### src/rtl/cache_line_transfer_if.sv
// Request, data-memory and narrow-bus signals of the cache line-transfer engine.
// The engine connects through the master modport; its environment uses slave.
interface cache_line_transfer_if #(
  parameter int AINDEX_WIDTH   = 3,
  parameter int CH_NUM_WIDTH   = 2,
  parameter int CASH_MEM_WIDTH = 128,
  parameter int BUS_WIDTH      = 32,
  parameter int ADDR_WIDTH     = 32
);
  logic                      req_valid;
  logic                      req_ready;
  logic                      req_wb;
  logic                      req_fill;
  logic [AINDEX_WIDTH-1:0]   req_index;
  logic [CH_NUM_WIDTH-1:0]   req_chan;
  logic [ADDR_WIDTH-1:0]     req_wb_addr;
  logic [ADDR_WIDTH-1:0]     req_fill_addr;
  logic                      done;
  logic                      err;
  logic [AINDEX_WIDTH-1:0]   dm_index;
  logic [CH_NUM_WIDTH-1:0]   dm_chan;
  logic                      dm_wr;
  logic [CASH_MEM_WIDTH-1:0] dm_data_in;
  logic [CASH_MEM_WIDTH-1:0] dm_data_out;
  logic                      bus_valid;
  logic                      bus_wr;
  logic [ADDR_WIDTH-1:0]     bus_addr;
  logic [BUS_WIDTH-1:0]      bus_wdata;
  logic                      bus_ready;
  logic [BUS_WIDTH-1:0]      bus_rdata;

  modport master (
    input  req_valid, req_wb, req_fill, req_index, req_chan, req_wb_addr, req_fill_addr,
    input  dm_data_out, bus_ready, bus_rdata,
    output req_ready, done, err, dm_index, dm_chan, dm_wr, dm_data_in,
    output bus_valid, bus_wr, bus_addr, bus_wdata
  );

  modport slave (
    output req_valid, req_wb, req_fill, req_index, req_chan, req_wb_addr, req_fill_addr,
    output dm_data_out, bus_ready, bus_rdata,
    input  req_ready, done, err, dm_index, dm_chan, dm_wr, dm_data_in,
    input  bus_valid, bus_wr, bus_addr, bus_wdata
  );
endinterface

### src/rtl/cache_line_transfer.sv
// Moves one cache line between the data memory and a narrow bus: optional write-back, then optional fill.
// Optional per-beat bus timeout is enabled with `define LINE_XFER_TIMEOUT_EN.
module cache_line_transfer #(
  parameter int AINDEX_WIDTH   = 3,
  parameter int CH_NUM_WIDTH   = 2,
  parameter int CASH_MEM_WIDTH = 128,
  parameter int BUS_WIDTH      = 32,
  parameter int ADDR_WIDTH     = 32,
  parameter int TIMEOUT        = 255
) (
  input logic                   clk,
  input logic                   reset,
  cache_line_transfer_if.master xif
);

  localparam int BEATS  = CASH_MEM_WIDTH / BUS_WIDTH;
  localparam int BEAT_W = (BEATS > 1) ? $clog2(BEATS) : 1;
  localparam logic [BEAT_W-1:0]     LAST_BEAT  = BEAT_W'(BEATS - 1);
  localparam logic [ADDR_WIDTH-1:0] BEAT_BYTES = ADDR_WIDTH'(BUS_WIDTH / 8);

  if ((CASH_MEM_WIDTH % BUS_WIDTH) != 0 || TIMEOUT < 1) begin : g_bad_params
    $error("cache_line_transfer: line width must be a multiple of the bus width and TIMEOUT >= 1");
  end

  typedef enum logic [2:0] {IDLE, WB_LOAD, WB_BEAT, FILL_BEAT, FILL_WRITE, DONE} state_t;

  state_t                    state;
  logic [BEAT_W-1:0]         beat;
  logic [BEAT_W-1:0]         beat_nxt;
  logic [CASH_MEM_WIDTH-1:0] line_buf;
  logic [CASH_MEM_WIDTH-1:0] fill_merged;
  logic                      fill_q;
  logic [ADDR_WIDTH-1:0]     fill_addr_q;
  logic                      abort;

  logic                      req_ready_q;
  logic                      done_q;
  logic                      err_q;
  logic [AINDEX_WIDTH-1:0]   dm_index_q;
  logic [CH_NUM_WIDTH-1:0]   dm_chan_q;
  logic                      dm_wr_q;
  logic [CASH_MEM_WIDTH-1:0] dm_data_in_q;
  logic                      bus_valid_q;
  logic                      bus_wr_q;
  logic [ADDR_WIDTH-1:0]     bus_addr_q;
  logic [BUS_WIDTH-1:0]      bus_wdata_q;

  assign beat_nxt = beat + BEAT_W'(1);

  // Line buffer with the current read beat already merged in, so the last beat can go straight to memory.
  always_comb begin
    fill_merged = line_buf;
    fill_merged[int'(beat)*BUS_WIDTH +: BUS_WIDTH] = xif.bus_rdata;
  end

`ifdef LINE_XFER_TIMEOUT_EN
  localparam int WAIT_W = $clog2(TIMEOUT + 1);
  logic [WAIT_W-1:0] wait_cnt;

  // Counts consecutive stalled cycles of the current beat; any completed or idle cycle restarts it.
  always_ff @(posedge clk or posedge reset) begin
    if (reset) begin
      wait_cnt <= '0;
    end else if (bus_valid_q && !xif.bus_ready) begin
      wait_cnt <= wait_cnt + WAIT_W'(1);
    end else begin
      wait_cnt <= '0;
    end
  end

  assign abort = bus_valid_q && !xif.bus_ready && (wait_cnt == WAIT_W'(TIMEOUT - 1));
`else
  assign abort = 1'b0;
`endif

  always_ff @(posedge clk or posedge reset) begin
    if (reset) begin
      state        <= IDLE;
      beat         <= '0;
      line_buf     <= '0;
      fill_q       <= 1'b0;
      fill_addr_q  <= '0;
      req_ready_q  <= 1'b1;
      done_q       <= 1'b0;
      err_q        <= 1'b0;
      dm_index_q   <= '0;
      dm_chan_q    <= '0;
      dm_wr_q      <= 1'b0;
      dm_data_in_q <= '0;
      bus_valid_q  <= 1'b0;
      bus_wr_q     <= 1'b0;
      bus_addr_q   <= '0;
      bus_wdata_q  <= '0;
    end else begin
      done_q  <= 1'b0;
      dm_wr_q <= 1'b0;
      case (state)
        IDLE: begin
          if (xif.req_valid) begin
            req_ready_q <= 1'b0;
            dm_index_q  <= xif.req_index;
            dm_chan_q   <= xif.req_chan;
            fill_q      <= xif.req_fill;
            fill_addr_q <= xif.req_fill_addr;
            beat        <= '0;
            if (xif.req_wb) begin
              state      <= WB_LOAD;
              bus_addr_q <= xif.req_wb_addr;
            end else if (xif.req_fill) begin
              state       <= FILL_BEAT;
              bus_valid_q <= 1'b1;
              bus_wr_q    <= 1'b0;
              bus_addr_q  <= xif.req_fill_addr;
            end else begin
              state  <= DONE;
              done_q <= 1'b1;
            end
          end
        end
        WB_LOAD: begin
          line_buf    <= xif.dm_data_out;
          bus_wdata_q <= xif.dm_data_out[BUS_WIDTH-1:0];
          bus_valid_q <= 1'b1;
          bus_wr_q    <= 1'b1;
          state       <= WB_BEAT;
        end
        WB_BEAT: begin
          if (abort) begin
            state       <= DONE;
            bus_valid_q <= 1'b0;
            bus_wr_q    <= 1'b0;
            done_q      <= 1'b1;
            err_q       <= 1'b1;
          end else if (xif.bus_ready) begin
            if (beat == LAST_BEAT) begin
              beat <= '0;
              if (fill_q) begin
                state      <= FILL_BEAT;
                bus_wr_q   <= 1'b0;
                bus_addr_q <= fill_addr_q;
              end else begin
                state       <= DONE;
                bus_valid_q <= 1'b0;
                bus_wr_q    <= 1'b0;
                done_q      <= 1'b1;
              end
            end else begin
              beat        <= beat_nxt;
              bus_addr_q  <= bus_addr_q + BEAT_BYTES;
              bus_wdata_q <= line_buf[int'(beat_nxt)*BUS_WIDTH +: BUS_WIDTH];
            end
          end
        end
        FILL_BEAT: begin
          if (abort) begin
            state       <= DONE;
            bus_valid_q <= 1'b0;
            done_q      <= 1'b1;
            err_q       <= 1'b1;
          end else if (xif.bus_ready) begin
            line_buf <= fill_merged;
            if (beat == LAST_BEAT) begin
              beat         <= '0;
              state        <= FILL_WRITE;
              bus_valid_q  <= 1'b0;
              dm_wr_q      <= 1'b1;
              dm_data_in_q <= fill_merged;
            end else begin
              beat       <= beat_nxt;
              bus_addr_q <= bus_addr_q + BEAT_BYTES;
            end
          end
        end
        FILL_WRITE: begin
          state  <= DONE;
          done_q <= 1'b1;
        end
        DONE: begin
          state       <= IDLE;
          req_ready_q <= 1'b1;
          err_q       <= 1'b0;
        end
        default: begin
          state       <= IDLE;
          req_ready_q <= 1'b1;
        end
      endcase
    end
  end

  assign xif.req_ready  = req_ready_q;
  assign xif.done       = done_q;
  assign xif.err        = err_q;
  assign xif.dm_index   = dm_index_q;
  assign xif.dm_chan    = dm_chan_q;
  assign xif.dm_wr      = dm_wr_q;
  assign xif.dm_data_in = dm_data_in_q;
  assign xif.bus_valid  = bus_valid_q;
  assign xif.bus_wr     = bus_wr_q;
  assign xif.bus_addr   = bus_addr_q;
  assign xif.bus_wdata  = bus_wdata_q;

endmodule
### src/flat_wrapper.sv
// flat-port wrapper written by rule: the top's interface ports become plain ports
module cache_line_transfer_flat 
#(
  parameter int AINDEX_WIDTH   = 3,
  parameter int CH_NUM_WIDTH   = 2,
  parameter int CASH_MEM_WIDTH = 128,
  parameter int BUS_WIDTH      = 32,
  parameter int ADDR_WIDTH     = 32,
  parameter int TIMEOUT        = 255
)
  (clk, reset, xif_req_valid, xif_req_wb, xif_req_fill, xif_req_index, xif_req_chan, xif_req_wb_addr, xif_req_fill_addr, xif_dm_data_out, xif_bus_ready, xif_bus_rdata, xif_req_ready, xif_done, xif_err, xif_dm_index, xif_dm_chan, xif_dm_wr, xif_dm_data_in, xif_bus_valid, xif_bus_wr, xif_bus_addr, xif_bus_wdata);
  cache_line_transfer_if #(.AINDEX_WIDTH(AINDEX_WIDTH), .CH_NUM_WIDTH(CH_NUM_WIDTH), .CASH_MEM_WIDTH(CASH_MEM_WIDTH), .BUS_WIDTH(BUS_WIDTH), .ADDR_WIDTH(ADDR_WIDTH)) xif_i ();
  input logic clk;
  input logic reset;
  input wire logic [$bits(xif_i.req_valid)-1:0] xif_req_valid;
  input wire logic [$bits(xif_i.req_wb)-1:0] xif_req_wb;
  input wire logic [$bits(xif_i.req_fill)-1:0] xif_req_fill;
  input wire logic [$bits(xif_i.req_index)-1:0] xif_req_index;
  input wire logic [$bits(xif_i.req_chan)-1:0] xif_req_chan;
  input wire logic [$bits(xif_i.req_wb_addr)-1:0] xif_req_wb_addr;
  input wire logic [$bits(xif_i.req_fill_addr)-1:0] xif_req_fill_addr;
  input wire logic [$bits(xif_i.dm_data_out)-1:0] xif_dm_data_out;
  input wire logic [$bits(xif_i.bus_ready)-1:0] xif_bus_ready;
  input wire logic [$bits(xif_i.bus_rdata)-1:0] xif_bus_rdata;
  output wire logic [$bits(xif_i.req_ready)-1:0] xif_req_ready;
  output wire logic [$bits(xif_i.done)-1:0] xif_done;
  output wire logic [$bits(xif_i.err)-1:0] xif_err;
  output wire logic [$bits(xif_i.dm_index)-1:0] xif_dm_index;
  output wire logic [$bits(xif_i.dm_chan)-1:0] xif_dm_chan;
  output wire logic [$bits(xif_i.dm_wr)-1:0] xif_dm_wr;
  output wire logic [$bits(xif_i.dm_data_in)-1:0] xif_dm_data_in;
  output wire logic [$bits(xif_i.bus_valid)-1:0] xif_bus_valid;
  output wire logic [$bits(xif_i.bus_wr)-1:0] xif_bus_wr;
  output wire logic [$bits(xif_i.bus_addr)-1:0] xif_bus_addr;
  output wire logic [$bits(xif_i.bus_wdata)-1:0] xif_bus_wdata;
  assign xif_i.req_valid = xif_req_valid;
  assign xif_i.req_wb = xif_req_wb;
  assign xif_i.req_fill = xif_req_fill;
  assign xif_i.req_index = xif_req_index;
  assign xif_i.req_chan = xif_req_chan;
  assign xif_i.req_wb_addr = xif_req_wb_addr;
  assign xif_i.req_fill_addr = xif_req_fill_addr;
  assign xif_i.dm_data_out = xif_dm_data_out;
  assign xif_i.bus_ready = xif_bus_ready;
  assign xif_i.bus_rdata = xif_bus_rdata;
  assign xif_req_ready = xif_i.req_ready;
  assign xif_done = xif_i.done;
  assign xif_err = xif_i.err;
  assign xif_dm_index = xif_i.dm_index;
  assign xif_dm_chan = xif_i.dm_chan;
  assign xif_dm_wr = xif_i.dm_wr;
  assign xif_dm_data_in = xif_i.dm_data_in;
  assign xif_bus_valid = xif_i.bus_valid;
  assign xif_bus_wr = xif_i.bus_wr;
  assign xif_bus_addr = xif_i.bus_addr;
  assign xif_bus_wdata = xif_i.bus_wdata;
  cache_line_transfer #(.AINDEX_WIDTH(AINDEX_WIDTH), .CH_NUM_WIDTH(CH_NUM_WIDTH), .CASH_MEM_WIDTH(CASH_MEM_WIDTH), .BUS_WIDTH(BUS_WIDTH), .ADDR_WIDTH(ADDR_WIDTH), .TIMEOUT(TIMEOUT)) u_core (.clk(clk), .reset(reset), .xif(xif_i));
endmodule
### config.mk
export PLATFORM = asap7
export DESIGN_NAME = cache_line_transfer_flat
export DESIGN_NICKNAME = d
export VERILOG_FILES = /design/src/rtl/cache_line_transfer_if.sv /design/src/rtl/cache_line_transfer.sv /design/src/flat_wrapper.sv
export SDC_FILE = /design/constraint.sdc
export NUM_CORES = 1
export LEC_CHECK = 0
export BUFFER_PORTS_ARGS = -buffer_cell BUFx2_ASAP7_75t_R
export CAP_MARGIN = 20
export CELL_PAD_IN_SITES_DETAIL_PLACEMENT = 0
export CELL_PAD_IN_SITES_GLOBAL_PLACEMENT = 1
export CORE_MARGIN = 3
export CORE_UTILIZATION = 40
export CORNER = BC
export DETAILED_ROUTE_END_ITERATION = 12
export PLACE_DENSITY_LB_ADDON = 0.2
export SETUP_SLACK_MARGIN = 30.0
export SYNTH_ARGS = -nofsm -noshare
export SYNTH_HDL_FRONTEND = slang
export SYNTH_SLANG_ARGS = --single-unit
### constraint.sdc
# times in ps, capacitances in fF
create_clock -name clk -period 1325 [get_ports clk]
set_input_delay 132.5 -clock clk [delete_from_list [all_inputs] [get_ports clk]]
set_output_delay 132.5 -clock clk [all_outputs]
set_load 2 [all_outputs]
# Yosys cells after proc, flatten, opt, wreduce, memory -nomap -nowiden

Cells that the tools add are included.

Memories kept: 0
Bits in writable memories: 0
Bits in latches: 0
Bits in read-only memories: 0
Word-level logic and storage cells: 112
Flip-flop bits (word level): 368
Output and inout port bits: 203

Muxes and demuxes: 53
Reductions and logical operators: 19
$lt $le $gt $ge: 0
Add/subtract/negate cells: 3
Bitwise gates (word level): 1
Equal/unequal tests: 18
Divide/modulo/power cells: 0
Shift-type cells: 3
Multiply operators: 0

Operators by type and width:

| cell                        | count |
|---|---|
| $mux W32                    | 10 |
| $pmux W128 S2               | 1 |
| $bwmux W128                 | 1 |
| $mux W128                   | 1 |
| $shift A32 B33 Y128 const A | 1 |
| $shiftx A128 B8 Y32         | 1 |
| $shiftx A32 B33 Y128        | 1 |
| $pmux W32 S3                | 1 |
| $pmux W32 S2                | 1 |
| $neg A7 Y33                 | 1 |
| $add A32 B3 Y32 const B     | 1 |
| $mux W3                     | 8 |
| $mux W1                     | 21 |
| $ne A2 B2 Y1 const B        | 8 |
| $pmux W3 S5                 | 1 |
| $reduce_and A3 Y1           | 3 |
| $reduce_and A9 Y1           | 1 |
| $reduce_and A7 Y1           | 1 |
| $eq A3 B2 Y1 const B        | 2 |
| $mux W2                     | 3 |
| $ne A2 B1 Y1 const B        | 3 |
| $pmux W1 S3                 | 2 |
| $reduce_and A2 Y1           | 3 |
| $reduce_and A6 Y1           | 1 |
| 17 further kinds            | 20 |

# Logic depth before layout (Yosys ltp)

Gate-level depths: netlist of run 1.

Depth in word-level cells: 5
Depth in mapped cells: 10
Mapped depth without buffers: 6

# Worst setup path before layout of run 1

No wires, ideal clock.

Path kind: input-to-reg
Start: in xif_req_valid
End: reg u_core.bus_addr_q[14] (netlist: u_core.xif.bus_addr[14])
Path buffers: 2
Stages on the path: 6
Arrival: 276.7 ps
Setup slack: 1,033.2 ps
Data required time: 1,309.8 ps
Setup time: 15.2 ps
Cells stage by stage: BUFx2 AO32x1 OA211x2 BUFx3 OA211x2 AOI21x1

Longest elaborated chain between the ends: 2

Ends and longest elaborated chain:

| what                        | line                       | RTL |
|---|---|---|
| start: declaration          | flat_wrapper.sv:15         | `input wire logic [$bits(xif_i.req_valid)-1:0] xif_req_valid;` |
| $ne A2 B2 Y1 (no line)      | n/a                        |  |
| $reduce_and A7 Y1 (no line) | n/a                        |  |
| end signal: assignment      | cache_line_transfer.sv:108 | `bus_addr_q <= xif.req_wb_addr;` |
| end signal: assignment      | cache_line_transfer.sv:113 | `bus_addr_q <= xif.req_fill_addr;` |
| end signal: assignment      | cache_line_transfer.sv:140 | `bus_addr_q <= fill_addr_q;` |
| end: declaration            | cache_line_transfer.sv:45  | `logic [ADDR_WIDTH-1:0] bus_addr_q;` |

No other way between the ends.
A chain may end at the register's enable or synchronous reset.

# Final worst setup path of run 1

Start: reg u_core.state[1]
End: reg u_core.bus_wdata_q[4] (netlist: u_core.xif.bus_wdata[4])

Longest elaborated chain between the ends: 3
Elaborated cells between the ends (all ways): 7

Ends and longest elaborated chain:

| what                                                         | line                       | RTL |
|---|---|---|
| start: declaration                                           | cache_line_transfer.sv:27  | `state_t state;` |
| start signal: assignment                                     | cache_line_transfer.sv:78  | `state <= IDLE;` |
| start signal: assignment                                     | cache_line_transfer.sv:107 | `state <= WB_LOAD;` |
| start signal: assignment                                     | cache_line_transfer.sv:110 | `state <= FILL_BEAT;` |
| $eq A3 B2 Y1 or $eq A3 B1 Y1 (tied branches)                 | cache_line_transfer.sv:97  | `case (state)` |
| $ne A2 B2 Y1 (no line) or $reduce_bool A2 Y1 (tied branches) | n/a                        |  |
| $reduce_and A3 Y1 (no line)                                  | n/a                        |  |
| end signal: assignment                                       | cache_line_transfer.sv:122 | `bus_wdata_q <= xif.dm_data_out[BUS_WIDTH-1:0];` |
| end signal: assignment                                       | cache_line_transfer.sv:150 | `bus_wdata_q <= line_buf[int'(beat_nxt)*BUS_WIDTH +: BUS_WIDTH];` |
| end: declaration                                             | cache_line_transfer.sv:46  | `logic [BUS_WIDTH-1:0] bus_wdata_q;` |

Parallel ways exist; a longest one is shown, timed or not.

==> results of run 1 <==
[layer usage]
layer | GRT usage [%] | vias to the layer above
M7 | 0 | -
M6 | 0 | 0
M5 | 3.929 | 0
M4 | 5.825 | 306
M3 | 21.40 | 1820
M2 | 20.77 | 13570
M1 | - | 8068
[power breakdown]
part	total, uW	internal [uW]	leakage, uW	switching (uW)
logic	1210	520	0.115	692
clock network	332	175	0.00847	157
registers	836	676	0.0454	159
[cell usage after synthesis (16+ instances only)]
cell type / instances / area [sq um]
DFFASRHQNx1: 368 / 139.5
OA21x2: 126 / 12.86
AND2x2: 42 / 3.674
AND3x1: 37 / 3.237
AOI22x1: 131 / 19.10
AOI21x1: 112 / 13.06
AND5x1: 96 / 11.20
OR4x1: 16 / 1.633
OAI22x1: 135 / 19.68
OR3x1: 59 / 5.161
BUFx2: 216 / 15.75
AO21x1: 103 / 9.010
NAND2x1: 150 / 13.12
OAI21x1: 23 / 2.683
OA211x2: 73 / 8.515
INVx1: 288 / 12.60
[flip-flops by register name, indices dropped and copies added (netlist names)]
| name | count |
|---|---|
| u_core.xif.done | 1 |
| u_core.line_buf | 128 |
| u_core.xif.dm_wr | 1 |
| u_core.fill_addr_q | 32 |
| u_core.xif.dm_chan | 2 |
| u_core.xif.bus_wr | 1 |
| u_core.xif.dm_data_in | 128 |
| u_core.state | 3 |
| u_core.beat | 2 |
| u_core.xif.bus_addr | 32 |
| u_core.xif.dm_index | 3 |
| u_core.xif.req_ready | 1 |
| u_core.xif.bus_wdata | 32 |
| u_core.xif.bus_valid | 1 |
| u_core.fill_q | 1 |
[through the flow]
stage                     cell area, sq um  hold slack (ps)  util, %  std cells  power (uW)
after global routing                 349.1            39.99    47.31       2929        2454
after floorplan                      315.3            37.48        -       2414        1805
after CTS                            348.7            39.00    47.27       2928        2372
after global placement               339.8            38.47    46.07       2891        2035
after detailed placement             339.8            38.83    46.07       2891        2044
final                                349.1            39.03    47.31       2929        2381
[layout make-up]
| type | instances | share of cell area (%) |
|---|---|---|
| flip-flops and latches | 368 | 39.96 |
| repair buffers | 456 | 9.774 |
| clock inverters | 6 | 0.2130 |
| well taps | 251 | 2.097 |
| multi-input cells | 1159 | 37.34 |
| tie cells | 369 | 4.624 |
| inverters | 289 | 3.651 |
| clock buffers | 31 | 2.335 |
[how the worst max path moves through the flow]
stage	to	slack [ps]	cells past startpoint
after floorplan	u_core.xif.req_ready	244	1
after global placement	u_core.xif.dm_data_in[110]	833	5
after detailed placement	u_core.xif.dm_data_in[108]	823	5
after CTS	u_core.xif.dm_data_in[108]	820	5
after global routing	u_core.xif.bus_wdata[2]	766	7
final	u_core.xif.bus_wdata[4]	746	7
[worst max-delay path, stage by stage (launching register included)]
cell	delay (ps)
DFFASRHQNx1	89
INVx4	56
BUFx6f	53
OA21x2	52
OR3x2	24
BUFx3	25
NAND2x1	34
OA21x2	20
[kinds of logic after synthesis]
family,Yosys count
DFF,368
and+or+nand+nor,425
buffers and inverters,518
AOI/OAI and AO/OA,734
other,2
==> flow_metrics.env, run 1 <==
export IMPL_initial_core_util_pct=40.56
export IMPL_grt_pass1_wl_microns=14410
export IMPL_wl_per_cell_microns=3.510
export IMPL_max_freq_mhz=1727
export IMPL_grt_max_degree=136
export IMPL_start_kind="register"
export IMPL_num_vias=23760
export IMPL_hold_start="u_core.line_buf[107]"
export IMPL_holdPathStages=1
export IMPL_ys_warn_count=1
export IMPL_die_h_microns=33.35
export IMPL_place_ws_ps=823.4
export IMPL_multi_input_area_sq_um=130.3
export IMPL_worstMarginPinSlew_ps=302.5
export IMPL_top_layer="M5"
export IMPL_gp_congestion=0.5721
export IMPL_end_kind="register"
export IMPL_finalCritPeriodShare_pct=43.70
export IMPL_power_density_nw_per_um2=6820
export IMPL_dp_hpwl_microns=7442
export IMPL_async_flop_share_pct=100.0
export IMPL_cp_arrival_ps=635
export IMPL_dr_wl_m4_microns=1531
export IMPL_critPathLaunch="u_core.state[1]"
export IMPL_final_common_cell="BUFx2"
export IMPL_cts_root_buffer="BUFx8"
export IMPL_cts_resized=0
export IMPL_coreArea_sq_um=737.7
export IMPL_worst_hold_path_endpoint="u_core.line_buf[107]"
export IMPL_setup_violations=0
export IMPL_clock_skew_ps=8.756
export IMPL_post_route_min_period_ps=579.0
export IMPL_ios=438
export IMPL_clk_latency_ps=75
export IMPL_synth_xor_area_share_pct=0
export IMPL_tns_ps=0
export IMPL_holdBufCountCts=0
export IMPL_synthAdderAreaFrac_pct=0
export IMPL_antennaDiodeCount=0
export IMPL_die_w_microns=33.35
export IMPL_drtIter0Drc=474
export IMPL_cts_sinks=368
export IMPL_cp_required_ps=1381
export IMPL_setup_slack_ps=746.0
export IMPL_maxSlewHeadroom_pct=5.477
export IMPL_drt_total_wl_microns=10280
export IMPL_n_fill_cell=4005
export IMPL_hold_violations=0
export IMPL_overflow=0
export IMPL_cts_buffers=22
export IMPL_cap_violations=0
export IMPL_routed_via_density=8.113
export IMPL_synth_comb_area_leader="compound AO/OA/AOI/OAI gates"
export IMPL_final_cell_mix="439 x BUFx2, 368 x DFFASRHQNx1, 368 x TIEHIx1"
export IMPL_p_leak_uw=0.1689
export IMPL_crit_fanout=93
export IMPL_seqCellArea_sq_um=139.5
export IMPL_drc=0
export IMPL_nNetsFinal=2900
export IMPL_status="completed"
export IMPL_yosysSeqAreaShare_pct=46.62
export IMPL_synth_avg_cell_area_sq_um=0.1462
export IMPL_synth_area_sq_um=299.3
export IMPL_dr_pass1_iters=4
export IMPL_area_growth_pct=16.64
export IMPL_post_cts_setup_buffers=0
export IMPL_track_usage_pct=10.59
export IMPL_clk_pin_slew_worst_paths_ps=16
export IMPL_rows=100
export IMPL_htreeDepth=1
export IMPL_hp_class="reg2reg"
export IMPL_rsz0062_at_grt="no"
export IMPL_wl_m3_microns=4893
export IMPL_clockBufferDepth=3
export IMPL_synth_compound_area_share_pct=29.92
export IMPL_synthFlopType="DFFASRHQNx1"
export IMPL_synthCells=2047
export IMPL_r2r_end="u_core.xif.bus_wdata[4]"
export IMPL_drive_gt1_share_pct=28.79
export IMPL_dieArea_sq_um=1112
export IMPL_worstSetupPathType="reg2reg"
export IMPL_port_buffers=436
export IMPL_cts_tree="done"
export IMPL_r2r_start="u_core.state[1]"
export IMPL_rr_worst_depth=7
export IMPL_grt_pass1_vias=20980
export IMPL_vdd_drop_max_mv=3.071
export IMPL_yosys_register_bits=368
export IMPL_synth_simple_area_share_pct=13.50
export IMPL_synth_cell_types=35
export IMPL_wl_m2_microns=3204
export IMPL_r2r_slack_ps=746
export IMPL_postRouteAntennaNets=0
export IMPL_slew_violations=0
Power figures use the tool's default switching activity.
==> run 2: changes to the inputs <==
==> constraint.sdc (replaced) <==
# times in ps, capacitances in fF
create_clock -name clk -period 490 [get_ports clk]
set_input_delay 49 -clock clk [delete_from_list [all_inputs] [get_ports clk]]
set_output_delay 49 -clock clk [all_outputs]
set_load 2 [all_outputs]
==> flow_metrics.env, run 2 (synthesized netlist as in run 1, its figures left out) <==
export IMPL_wl_m2_microns=3347
export IMPL_track_usage_pct=10.82
export IMPL_cp_arrival_ps=496
export IMPL_critPathLaunch="u_core.state[1]"
export IMPL_clockPowerShare_pct=14.1
export IMPL_drt_total_wl_microns=10480
export IMPL_wl_m3_microns=5139
export IMPL_rsz0062_at_grt="no"
export IMPL_routed_via_density=7.771
export IMPL_cts_root_buffer="BUFx8"
export IMPL_status="completed"
export IMPL_combPwrFrac_pct=51.4
export IMPL_r2r_slack_ps=50
export IMPL_dp_hpwl_microns=7632
export IMPL_worstMarginPinSlew_ps=280.8
export IMPL_place_ws_ps=104.0
export IMPL_holdPathStages=3
export IMPL_post_route_min_period_ps=439.9
export IMPL_dr_wl_m4_microns=1423
export IMPL_grt_max_degree=133
export IMPL_setup_violations=0
export IMPL_seqPwrFrac_pct=34.5
export IMPL_power_switching_uw=2783
export IMPL_p_leak_uw=0.1829
export IMPL_nNetsFinal=3197
export IMPL_clk_latency_ps=75
export IMPL_crit_fanout=72
export IMPL_hold_start="xif_bus_rdata[18]"
export IMPL_hold_violations=0
export IMPL_postRouteAntennaNets=0
export IMPL_area_growth_pct=23.96
export IMPL_slew_violations=0
export IMPL_totalPowerFinal_uw=6519
export IMPL_rr_worst_depth=5
export IMPL_max_freq_mhz=2273
export IMPL_grt_pass1_vias=22290
export IMPL_final_common_cell="BUFx2"
export IMPL_ios=438
export IMPL_die_h_microns=33.35
export IMPL_start_kind="register"
export IMPL_power_density_nw_per_um2=17570
export IMPL_drc=0
export IMPL_post_cts_setup_buffers=0
export IMPL_initial_core_util_pct=40.56
export IMPL_tns_ps=0
export IMPL_coreArea_sq_um=737.7
export IMPL_clk_pin_slew_worst_paths_ps=17
export IMPL_r2r_end="u_core.xif.dm_data_in[62]"
export IMPL_clockBufferDepth=3
export IMPL_top_layer="M5"
export IMPL_overflow=0
export IMPL_worstSetupPathType="reg2reg"
export IMPL_cp_required_ps=546
export IMPL_clock_skew_ps=10.44
export IMPL_cts_sinks=368
export IMPL_wl_per_cell_microns=3.247
export IMPL_dr_pass1_iters=4
export IMPL_setup_slack_ps=50.09
export IMPL_finalCritPeriodShare_pct=89.78
export IMPL_cap_violations=0
export IMPL_port_buffers=436
export IMPL_gp_congestion=0.5746
export IMPL_vdd_drop_max_mv=6.284
export IMPL_htreeDepth=1
export IMPL_drive_gt1_share_pct=36.00
export IMPL_grt_pass1_wl_microns=14830
export IMPL_cts_tree="done"
export IMPL_dieArea_sq_um=1112
export IMPL_sw_frac_of_total_pct=42.68
export IMPL_maxSlewHeadroom_pct=12.26
export IMPL_rows=100
export IMPL_antennaDiodeCount=0
export IMPL_r2r_start="u_core.state[1]"
export IMPL_p_int_uw=3737
export IMPL_die_w_microns=33.35
export IMPL_final_cell_mix="719 x BUFx2, 368 x DFFASRHQNx1, 368 x TIEHIx1"
export IMPL_num_vias=25090
export IMPL_cts_buffers=22
export IMPL_drtIter0Drc=490
export IMPL_hp_class="in2reg"
export IMPL_worst_hold_path_endpoint="u_core.line_buf[82]"
export IMPL_end_kind="register"
run 2: cell count changes in the layout (fill, tap and decap cells not counted):
cell	change
BUFx16f	-1
BUFx8	-3
BUFx6f	+1
INVx8	+1
BUFx3	+16
AO21x1	-1
BUFx12	+2
CKINVDCx10	-1
AO21x2	+1
INVx5	+4
INVx4	+1
BUFx2	+280
run 2: timing repair:
item | 4_1_cts | 5_1_grt
resized for setup | 0 | 0
hold buffers | 267 | 14
hold endpoints to repair | 221 | 11
run 2: per-layer routing:
| layer | track usage [%] | vias up |
|---|---|---|
| M7 | 0 | - |
| M6 | 0 | 0 |
| M5 | 3.466 | 0 |
| M4 | 5.030 | 295 |
| M3 | 22.64 | 1857 |
| M2 | 21.67 | 14280 |
| M1 | - | 8665 |
run 2: how the worst max path moves through the flow:
| stage | to |
|---|---|
| after floorplan | u_core.xif.req_ready |
| after global placement | u_core.line_buf[38] |
| after detailed placement | u_core.xif.bus_addr[3] |
| after CTS | u_core.line_buf[34] |
| after global routing | u_core.line_buf[37] |
| final | u_core.xif.dm_data_in[62] |
run 2: final cells by class:
type	count	area [sq um]
timing repair buffer	753	55.83
fill	4010	366.8
tie	369	16.14
multi-input combinational	1159	130.4
sequential	368	139.5
tap	251	7.319
inverter	289	12.82
clock buffer	29	8.019
clock inverter	11	0.9623
run 2: per-stage QoR:
stage | hold slack [ps] | instance area, sq um | std cells | utilization, %
2_1_floorplan | 37.48 | 315.3 | 2414 | -
3_3_place_gp | 38.54 | 341.5 | 2908 | 46.29
3_5_place_dp | 38.84 | 341.5 | 2908 | 46.29
4_1_cts | 0.1358 | 369.9 | 3215 | 50.14
5_1_grt | 0.08715 | 370.9 | 3229 | 50.28
6_report | 3.169 | 370.9 | 3229 | 50.28
run 2: power by group through the flow:
stage / clock network (uW) / logic (uW) / registers [uW]
3_5_place_dp: 0 / 3240 / 2270
3_3_place_gp: 0 / 3220 / 2270
4_1_cts: 924 / 3320 / 2250
5_1_grt: 955 / 3490 / 2270
2_1_floorplan: 0 / 2640 / 2200
6_report: 919 / 3350 / 2250
run 2: critical path, cell delays in order (launching register included):
cell and delay, ps:
DFFASRHQNx1 91, INVx4 48, AND3x4 65, BUFx3 42
AND5x1 64, AOI21x1 11
==> run 3: changes to the inputs <==
--- a/config.mk
+++ b/config.mk
@@ -10,7 +10,7 @@
 export CELL_PAD_IN_SITES_DETAIL_PLACEMENT = 0
 export CELL_PAD_IN_SITES_GLOBAL_PLACEMENT = 1
 export CORE_MARGIN = 3
-export CORE_UTILIZATION = 40
+export CORE_UTILIZATION = 41
 export CORNER = BC
 export DETAILED_ROUTE_END_ITERATION = 12
 export PLACE_DENSITY_LB_ADDON = 0.2
==> flow_metrics.env, run 3 (synthesized netlist as in run 1, its figures left out) <==
export IMPL_num_vias=24850
export IMPL_clockPowerShare_pct=13.7
export IMPL_clk_pin_slew_worst_paths_ps=14
export IMPL_grt_max_degree=133
export IMPL_antennaDiodeCount=0
export IMPL_grt_pass1_vias=22220
export IMPL_slowest_stage="INVx2"
export IMPL_worstSetupEndpoint="u_core.line_buf[36]"
export IMPL_fin_area_sq_um=365.6
export IMPL_dieArea_sq_um=1090
export IMPL_crit_fanout=132
export IMPL_p_int_uw=3711
export IMPL_slew_violations=0
export IMPL_end_kind="register"
export IMPL_seqPwrFrac_pct=35.0
export IMPL_drive_gt1_share_pct=34.28
export IMPL_n_fill_cell=3869
export IMPL_tns_ps=0
export IMPL_drc=0
export IMPL_cp_top_family="buffers and inverters"
export IMPL_clockBufferDepth=3
export IMPL_rr_worst_depth=7
export IMPL_grt_pass1_wl_microns=14580
export IMPL_cap_violations=0
export IMPL_place_ws_ps=124.1
export IMPL_power_density_nw_per_um2=17630
export IMPL_clock_skew_ps=7.431
export IMPL_combPwrFrac_pct=51.3
export IMPL_totalPowerFinal_uw=6447
export IMPL_hp_class="in2async"
export IMPL_dp_hpwl_microns=7550
export IMPL_drtIter0Drc=543
export IMPL_area_growth_pct=22.18
export IMPL_routed_via_density=7.894
export IMPL_coreArea_sq_um=720.3
export IMPL_critPathBufInv=3
export IMPL_r2r_slack_ps=75
export IMPL_hold_ws_ps=1.495
export IMPL_postRouteAntennaNets=0
export IMPL_p_leak_uw=0.1800
export IMPL_drt_total_wl_microns=10330
export IMPL_cts_root_buffer="BUFx8"
export IMPL_critical_path_max_stage_delay_ps=76
export IMPL_die_w_microns=33.02
export IMPL_die_h_microns=33.02
export IMPL_initial_core_util_pct=41.55
export IMPL_cts_sinks=368
export IMPL_setup_slack_ps=75.27
export IMPL_wl_m2_microns=3282
export IMPL_final_common_cell="BUFx2"
export IMPL_worstMarginPinSlew_ps=258.7
export IMPL_final_cell_mix="650 x BUFx2, 368 x DFFASRHQNx1, 368 x TIEHIx1"
export IMPL_cp_arrival_ps=467
export IMPL_gp_congestion=0.5828
export IMPL_post_route_min_period_ps=414.7
export IMPL_multi_input_area_sq_um=130.4
export IMPL_cp_required_ps=543
export IMPL_dr_wl_m4_microns=1370
export IMPL_htreeDepth=1
export IMPL_wl_m3_microns=5000
export IMPL_worstSetupPathType="reg2reg"
export IMPL_wl_per_cell_microns=3.281
export IMPL_cts_buffers=21
export IMPL_cts_tree="done"
export IMPL_overflow=0
export IMPL_setup_violations=0
export IMPL_r2r_start="u_core.beat[0]"
export IMPL_power_switching_uw=2736
export IMPL_track_usage_pct=10.87
export IMPL_path_cells="BUFx6f > INVx2 > AND2x2 > NAND2x2 > OAI22x1 > BUFx2 > AOI22x1"
export IMPL_port_buffers=436
export IMPL_cp_depth=7
export IMPL_sw_frac_of_total_pct=42.43
export IMPL_nNetsFinal=3122
export IMPL_post_cts_setup_buffers=0
export IMPL_vdd_drop_max_mv=7.573
export IMPL_rows=99
export IMPL_placed_area_sq_um=341.5
export IMPL_hold_violations=0
export IMPL_status="completed"
export IMPL_maxSlewHeadroom_pct=19.16
export IMPL_r2r_end="u_core.line_buf[36]"
export IMPL_finalCritPeriodShare_pct=84.64
export IMPL_start_kind="register"
export IMPL_critPathLaunch="u_core.beat[0]"
export IMPL_clk_latency_ps=73
export IMPL_dr_pass1_iters=4
export IMPL_rsz0062_at_grt="no"
export IMPL_seqCellArea_sq_um=139.5
export IMPL_max_freq_mhz=2411
export IMPL_ios=438
-- run 3: worst reg2reg max path: stages, from the launching register on --
cell,delay (ps)
DFFASRHQNx1,47
BUFx6f,50
INVx2,119
AND2x2,52
NAND2x2,53
OAI22x1,46
BUFx2,20
AOI22x1,10
-- run 3: power groups by stage --
stage / Combinational [uW] / Clock, uW / Sequential, uW
6_report: 3310 / 885 / 2250
3_5_place_dp: 3250 / 0 / 2280
2_1_floorplan: 2640 / 0 / 2200
3_3_place_gp: 3230 / 0 / 2270
5_1_grt: 3450 / 919 / 2280
4_1_cts: 3300 / 888 / 2250
-- run 3: area by class of cell --
type	count	area share [%]
inverters	289	3.505
repair buffers	679	13.97
well taps	248	1.978
flip-flops and latches	368	38.15
clock inverters	3	0.05981
multi-input cells	1159	35.65
clock buffers	33	2.265
tie cells	369	4.414
-- run 3: worst min path at each step --
stage | slack (ps) | startpoint | end | cells after the start
finish | 1 | reset | u_core.line_buf[30] | 3
global route | 0.3 | xif_dm_data_out[77] | u_core.line_buf[77] | 4
CTS | 0.05 | xif_bus_rdata[5] | u_core.line_buf[37] | 3
detailed placement | 39 | u_core.line_buf[105] | u_core.line_buf[105] | 1
global placement | 39 | u_core.line_buf[105] | u_core.line_buf[105] | 1
floorplan | 37 | u_core.line_buf[123] | u_core.line_buf[123] | 1
-- run 3: metrics by stage --
stage	instances	utilization, %
after global routing	3148	50.76
final	3148	50.76
after floorplan	2414	-
after CTS	3147	50.72
after detailed placement	2901	47.41
after global placement	2901	47.41
-- run 3: routing by layer --
metal	global-route usage (%)	vias up
M4	5.067	316
M6	0	0
M3	22.35	1812
M1	-	8512
M7	0	-
M2	21.71	14210
M5	4.026	4
-- run 3: timing repair --
item                      in CTS  in global routing
hold buffers                 210                  0
resized for setup              0                  0
hold endpoints to repair     203                  0
